$ cat config.mk
export PLATFORM = ihp-sg13g2
export DESIGN_NAME = alu_shift_right_iter
export DESIGN_NICKNAME = d
export VERILOG_FILES = /design/src/rtl/alu_shift_right_iter.sv
export SDC_FILE = /design/constraint.sdc
export NUM_CORES = 1
export LEC_CHECK = 0
export ABC_AREA = 1
export BUFFER_PORTS_ARGS = -buffer_cell sg13g2_buf_1
export CAP_MARGIN = 10
export CORE_MARGIN = 20
export CORE_UTILIZATION = 60
export CTS_CLUSTER_SIZE = 8
export DETAILED_ROUTE_END_ITERATION = 12
export MAX_ROUTING_LAYER = Metal4
export PLACE_DENSITY = 0.91
export SLEW_MARGIN = 20
export SYNTH_ARGS = -nofsm -noshare
export SYNTH_HDL_FRONTEND = slang
export SYNTH_SLANG_ARGS = --single-unit
$ cat constraint.sdc
create_clock -name clk -period 3.2 [get_ports clk]
set_input_delay 0.32 -clock clk [delete_from_list [all_inputs] [get_ports clk]]
set_output_delay 0.32 -clock clk [all_outputs]
set_load 0.005 [all_outputs]
$ cat src/rtl/alu_shift_right_iter.sv
// Iterative 32-bit right shifter: up to 4 bit positions per cycle, logical or arithmetic fill.
// Define ALU_SHIFT_RIGHT_ROTATE_EN to add the rotate input and rotate-right datapath.
module alu_shift_right_iter (
    input  logic        clk,
    input  logic        clr,
    input  logic        start,
    input  logic [31:0] in,
    input  logic [5:0]  shift,
    input  logic        arith,
`ifdef ALU_SHIFT_RIGHT_ROTATE_EN
    input  logic        rotate,
`endif
    output logic [31:0] out,
    output logic        busy,
    output logic        done
);

    typedef enum logic [1:0] {StIdle, StShift, StDone} state_e;

    state_e      state_q, state_d;
    logic [31:0] work_q, work_d;
    logic [31:0] out_q, out_d;
    logic [5:0]  rem_q, rem_d;
    logic        fill_q, fill_d;
`ifdef ALU_SHIFT_RIGHT_ROTATE_EN
    logic        rot_q, rot_d;
`endif

    logic [5:0]  n_eff;
    logic [2:0]  step;
    logic [3:0]  hi_bits;
    logic [31:0] shifted;

    // Effective amount: anything >= 32 saturates the result, so clamp to 32.
    always_comb begin
        n_eff = shift[5] ? 6'd32 : shift;
`ifdef ALU_SHIFT_RIGHT_ROTATE_EN
        if (rotate) begin
            n_eff = {1'b0, shift[4:0]};
        end
`endif
    end

    // Bits entering at the top: sign/zero fill, or the bits leaving the bottom when rotating.
    always_comb begin
        step    = (rem_q >= 6'd4) ? 3'd4 : rem_q[2:0];
        hi_bits = {4{fill_q}};
`ifdef ALU_SHIFT_RIGHT_ROTATE_EN
        if (rot_q) begin
            hi_bits = work_q[3:0];
        end
`endif
        case (step)
            3'd1:    shifted = {hi_bits[0],   work_q[31:1]};
            3'd2:    shifted = {hi_bits[1:0], work_q[31:2]};
            3'd3:    shifted = {hi_bits[2:0], work_q[31:3]};
            3'd4:    shifted = {hi_bits[3:0], work_q[31:4]};
            default: shifted = work_q;
        endcase
    end

    always_comb begin
        state_d = state_q;
        work_d  = work_q;
        out_d   = out_q;
        rem_d   = rem_q;
        fill_d  = fill_q;
`ifdef ALU_SHIFT_RIGHT_ROTATE_EN
        rot_d   = rot_q;
`endif
        unique case (state_q)
            StIdle, StDone: begin
                if (start) begin
                    work_d = in;
                    rem_d  = n_eff;
                    fill_d = arith & in[31];
`ifdef ALU_SHIFT_RIGHT_ROTATE_EN
                    rot_d  = rotate;
`endif
                    if (n_eff == 6'd0) begin
                        out_d   = in;
                        state_d = StDone;
                    end else begin
                        state_d = StShift;
                    end
                end else begin
                    state_d = StIdle;
                end
            end
            StShift: begin
                work_d = shifted;
                rem_d  = rem_q - {3'd0, step};
                if (rem_d == 6'd0) begin
                    out_d   = shifted;
                    state_d = StDone;
                end
            end
            default: state_d = StIdle;
        endcase
    end

    always_ff @(posedge clk or negedge clr) begin
        if (!clr) begin
            state_q <= StIdle;
            work_q  <= 32'd0;
            out_q   <= 32'd0;
            rem_q   <= 6'd0;
            fill_q  <= 1'b0;
`ifdef ALU_SHIFT_RIGHT_ROTATE_EN
            rot_q   <= 1'b0;
`endif
        end else begin
            state_q <= state_d;
            work_q  <= work_d;
            out_q   <= out_d;
            rem_q   <= rem_d;
            fill_q  <= fill_d;
`ifdef ALU_SHIFT_RIGHT_ROTATE_EN
            rot_q   <= rot_d;
`endif
        end
    end

    assign out  = out_q;
    assign busy = (state_q == StShift);
    assign done = (state_q == StDone);

endmodule

==> impl_metrics.py, run 1 <==
metrics = {
    "sta": {
        "drv_fanout": 1,
        "rsz0062_at_grt": "false",
        "fin_crit_sh_pct": 50.6,
        "holdWs_ns": 0.191,
        "clock.fmax_mhz": 618,
        "slew_viol_final": 0,
        "worst_pin_slew_ns": 0.362,
        "slew_headroom_pct": 85.6,
        "fin_skew_ns": 0.00191,
        "tns_ns": 0,
        "hold_violations": 0,
        "period_needed_ns": 1.62,
        "setup_viol": 0,
    },
    "synthesis": {
        "synth_common_cells": "nand2_1 (243), nor2_1 (82), dfrbpq_1 (73)",
        "synth_area_um2": 8860,
        "synth_cell_types": 23,
        "synth-seq-cells": 73,
        "synth.avg_cell_area_um2": 12.4,
        "yosys.area.top_type": "dfrbpq_1",
        "yosys-top-cells-area": "dfrbpq_1 (40%), nand2_1 (20%), nor2_1 (6.7%), nand3_1 (6.7%), nor3_1 (6.4%)",
        "post-synth-top-count-cell": "nand2_1",
        "ys_seq_area_share_pct": 40.3,
        "synthFlopType": "dfrbpq_1",
        "synth_warnings": 1,
        "syn_inst": 716,
        "synth_top_area_share_pct": 40.3,
        "synth_nets": 758,
    },
    "floorplanning": {
        "fp.dieH_um": 162,
        "initial_core_util_pct": 62.5,
        "core_um2": 14200,
        "n_tap_cell": 0,
        "die_w_um": 162,
        "die-area_um2": 26100,
        "ios": 76,
        "num_rows": 31,
    },
    "worst_hold_path": {
        "hp-class": "in -> reg",
    },
    "clocking": {
        "numCtsBuffers": 17,
        "clock-root-buffer": "buf_4",
        "cts-resized-gates": 0,
        "cts_buffer_depth": 2,
        "clk_latency_ns": 0.33,
        "postCtsSetupBuffers": 0,
        "cts_hold_buffers": 0,
        "cts_sinks": 73,
        "clk_pin_slew_ns": 0.03,
        "cts_tree": "built",
        "cts.htree.levels": 4,
    },
    "critical_path": {
        "path_class": "reg -> reg",
        "cp_cell_sequence": "nor2_2, nand2_2, nand2_1, a21oi_1, nor3_2, buf_1, buf_1, nand3_1, nand2_1",
        "slowest_stage": "nor3_2",
        "crit_path_end_kind": "register",
        "crit_family": "simple AND/OR/NAND/NOR gates",
        "cp_num_buf_inv": 2,
        "startpoint_type": "register",
        "worst_path_largest_cell_delay_ns": 0.25,
        "worstPathMaxFanout": 8,
        "arrival_ns": 1.83,
        "cp.required_ns": 3.41,
    },
    "global_route": {
        "grt_max_degree": 17,
        "antenna_found_initial": 0,
        "grtUsagemetal3_pct": 14.4,
        "overflow": 0,
        "track_usage_pct": 13.4,
        "grt_pass1_wl_um": 30100,
        "busiest_layer": "Metal2",
        "use_metal4_pct": 0,
        "grt.metal2_usage_pct": 25.7,
        "first_global_vias": 4918,
    },
    "final_layout": {
        "syn2layout_area_growth_pct": 10.0,
        "diodes": 0,
        "final-seq-area_um2": 3580,
        "multi_input_area_um2": 4470,
        "nets": 872,
        "drive_gt1_share_pct": 3.71,
        "nFillCells": 761,
    },
    "routing": {
        "drtIter0Drc": 357,
        "drt-wirelength-per-cell_um": 22.0,
        "vias_per_cell": 5.98,
        "vias": 4995,
        "drc": 0,
        "drt_wl_total_um": 18400,
        "first_pass_iters": 5,
        "drt.antenna.violating_nets": 0,
    },
    "run_status": {
        "outcome": "finished, violations left",
        "violations": "max-fanout violations",
    },
    "placed_design": {
        "port_buffers": 75,
        "gp_congestion": 0.667,
        "dp.final_hpwl_um": 14500,
    },
    "flow_run": {
        "cap_viol_max_count": 0,
    },
    "power_and_ir_drop": {
        "p_per_area_nw_per_um2": 460,
        "ir_worst_vdd_uv": 7010,
        "p_leak_nw": 317,
    },
}
-- tightest hold or removal path: stages --
cell and delay [ns]:
buf_1 0.05, nand3_1 0.04, o21ai_1 0.06
-- area by class of cell --
cell class | instances | share of cell area (%)
Clock buffer | 17 | 4.02
Clock inverter | 7 | 0.391
Inverter | 43 | 2.57
Multi-Input combinational cell | 554 | 45.9
Sequential cell | 73 | 36.7
Timing Repair Buffer | 141 | 10.5
-- sequential cells by signal, indices dropped and copies added, names as in the netlist --
| signal | count |
|---|---|
| state_q | 2 |
| out | 32 |
| work_q | 32 |
| rem_q | 6 |
| fill_q | 1 |
-- worst paths after layout --
path,from,end,slack (ns),depth (start not counted)
setup / recovery,rem_q[3],out[18],1.58,9
hold / removal,arith,fill_q,0.19,3
setup reg to reg,rem_q[3],out[18],1.58,9
hold reg to reg,out[14],out[14],0.29,2
max in group asynchronous,clr,work_q[13],2.11,4
min in group asynchronous,clr,out[27],0.30,1
-- power by group --
part | internal (mW) | switching (mW) | total (mW)
Clock | 0.383 | 0.247 | 0.630
Sequential | 1.90 | 0.235 | 2.14
Combinational | 0.585 | 1.14 | 1.72
Total | 2.87 | 1.62 | 4.49
-- cells in the final DEF, fill, tap and decap left out, drive strengths merged --
master / count
a21oi: 36
a22oi: 2
buf: 158
dfrbpq: 73
inv: 50
nand2: 244
nand2b: 33
nand3: 65
nand3b: 1
nor2: 86
nor2b: 13
nor3: 64
o21ai: 10
-- per-stage QoR --
step	cell area [um2]	instances	setup slack (ns)	total power [mW]	util (%)
final	9750	835	1.58	4.49	68.8
after global routing	9750	835	1.47	4.81	68.8
after detailed placement	9320	811	1.50	3.84	65.8
after CTS	9750	835	1.59	4.49	68.8
after global placement	9320	811	1.62	3.74	65.8
after floorplan	8860	716	2.06	3.38	-
-- logic make-up after synthesis --
group           Yosys count  share of synthesized area (%)
buf+inv                  89                           9.19
simple gates            506                           45.4
compound gates           48                           5.01
flops                    73                           40.3
-- metal layers --
| metal | up-vias | wire length (um) |
|---|---|---|
| Metal1 | 2567 | - |
| Metal2 | 2246 | 9760 |
| Metal3 | 182 | 7770 |
| Metal4 | 0 | 816 |
| Metal5 | - | 0 |
Power figures use the tool's default switching activity.
==> run 2: changes to the inputs <==
Settings changed: CORE_UTILIZATION 60 to 53, PLACE_DENSITY 0.91 to 0.86.
Clock period 3.2 ns to 1.4 ns, I/O delays scaled along.
==> impl_metrics.py, run 2 (synthesized netlist as in run 1, its figures left out) <==
metrics = {
    "floorplanning": {
        "fp.dieH_um": 169,
        "n_tap_cell": 0,
        "num_rows": 33,
        "die-area_um2": 28700,
        "ios": 76,
        "die_w_um": 169,
        "core_um2": 16100,
        "initial_core_util_pct": 55.0,
    },
    "sta": {
        "fin_ws_ns": 0.0700,
        "slew_viol_final": 0,
        "fin_crit_sh_pct": 95.0,
        "slew_headroom_pct": 89.1,
        "fin_skew_ns": 0.0117,
        "holdWs_ns": 0.0330,
        "clock.fmax_mhz": 752,
        "worst_pin_slew_ns": 0.273,
        "period_needed_ns": 1.33,
        "rsz0062_at_grt": "true",
        "hold_violations": 0,
        "setup_viol": 0,
        "drv_fanout": 1,
    },
    "placed_design": {
        "dp.final_hpwl_um": 15000,
        "place_area_um2": 9520,
        "gp_congestion": 0.647,
        "dp_cells": 825,
        "place_ws_ns": 0.0475,
        "port_buffers": 75,
    },
    "final_layout": {
        "fin_cells": 856,
        "final_area_um2": 10000,
        "layout_common_cells": "nand2_1 (243), buf_1 (136), nor2_1 (82), dfrbpq_1 (73), nand3_1 (65)",
        "nets": 893,
        "diodes": 0,
        "syn2layout_area_growth_pct": 13.4,
        "drive_gt1_share_pct": 6.31,
        "final_common_cell": "nand2_1",
        "nFillCells": 906,
    },
    "power_and_ir_drop": {
        "ir_worst_vdd_uv": 16700,
        "p_leak_nw": 422,
        "p_per_area_nw_per_um2": 1040,
        "power.total_mw": 10.5,
    },
    "critical_path": {
        "slowest_stage": "dfrbpq_1",
        "cp_num_buf_inv": 2,
        "cp_cell_sequence": "nor2_2, nand2_2, buf_4, nor2b_2, buf_1, nand2_1, nand2_1, nor2b_1, nand2_1, nand3_1, nand2_1",
        "worst_path_largest_cell_delay_ns": 0.21,
        "worstPathMaxFanout": 8,
        "startpoint_type": "register",
        "cp.required_ns": 1.62,
        "r2r_cells": 11,
        "path_class": "reg -> reg",
        "crit_path_end_kind": "register",
        "critical_path_depth": 11,
        "arrival_ns": 1.55,
        "crit_family": "simple AND/OR/NAND/NOR gates",
        "cp_common_cell": "nand2_1",
    },
    "clocking": {
        "cts.htree.levels": 4,
        "clk_pin_slew_ns": 0.03,
        "cts_buffer_depth": 2,
        "cts_tree": "built",
        "numCtsBuffers": 17,
        "clock-root-buffer": "buf_4",
        "clk_latency_ns": 0.34,
        "cts_sinks": 73,
    },
    "routing": {
        "drt_wl_total_um": 19000,
        "drt-metal2-wl_um": 9880,
        "vias_per_cell": 5.87,
        "wl_metal4_um": 1010,
        "first_pass_iters": 4,
        "vias": 5021,
        "drt.antenna.violating_nets": 0,
        "drt-wirelength-per-cell_um": 22.1,
        "wl_metal3_um": 8060,
        "drc": 0,
        "drtIter0Drc": 335,
    },
    "global_route": {
        "grt_max_degree": 17,
        "first_global_vias": 4876,
        "overflow": 0,
        "antenna_found_initial": 0,
        "track_usage_pct": 12.5,
        "grt_pass1_wl_um": 30000,
    },
    "flow_run": {
        "cap_viol_max_count": 0,
    },
    "run_status": {
        "outcome": "finished, violations left",
        "violations": "max-fanout violations",
    },
    "worst_hold_path": {
        "hp-class": "in -> reg",
        "min_path_cells": 3,
    },
}
run 2: cell types whose count changed in the layout (fill, tap and decap cells not counted), sizes merged:
cell,change
buf,+18
dlygate4sd3,+3
run 2: path summary, 6_finish.rpt:
path | from | end | slack (ns)
worst max-delay path | rem_q[2] | out[27] | 0.07
worst min-delay path | shift[2] | rem_q[2] | 0.03
worst max register to register | rem_q[2] | out[27] | 0.07
worst min register to register | out[15] | out[15] | 0.29
max in group asynchronous | clr | work_q[0] | 0.91
min in group asynchronous | clr | work_q[15] | 0.21
run 2: final cells by class:
class	instances	area (um2)	area share [%]
clock buffers	17	392	3.90
flip-flops and latches	73	3580	35.6
inverters	43	254	2.53
multi-input cells	554	4470	44.5
repair buffers	162	1320	13.1
clock inverters	7	38.1	0.379
run 2: what timing repair did:
| item | in CTS | in global routing |
|---|---|---|
| endpoints found under the setup margin | 0 | 34 |
| hold buffers | 2 | 1 |
| setup buffers | 0 | 4 |
| hold endpoints to repair | 2 | 1 |
| resized for setup | 0 | 8 |
run 2: report_power, final:
group          internal (mW)  switching (mW)  total, mW
clock network          0.876           0.567       1.44
logic                   1.49            2.61       4.10
registers               4.34           0.558       4.90
run 2: stage by stage:
step | utilization (%) | TNS (ns)
2_1_floorplan | - | 0
3_3_place_gp | 59.1 | 0
3_5_place_dp | 59.1 | 0
4_1_cts | 62.0 | 0
5_1_grt | 62.4 | -0.0119
6_report | 62.4 | 0
run 2: worst min-delay path, delay by kind of cell:
kind	cells	cell delay, ns
buf+inv	1	0.06
compound gates	2	0.13
run 2: metal layers:
layer   vias to the layer above  part of all wire (%)  global-route usage (%)
Metal5                        -                     0                       -
Metal3                      163                    43                    13.6
Metal2                     2252                    52                    23.1
Metal1                     2606                     -                       -
Metal4                        0                   5.3                   0.433
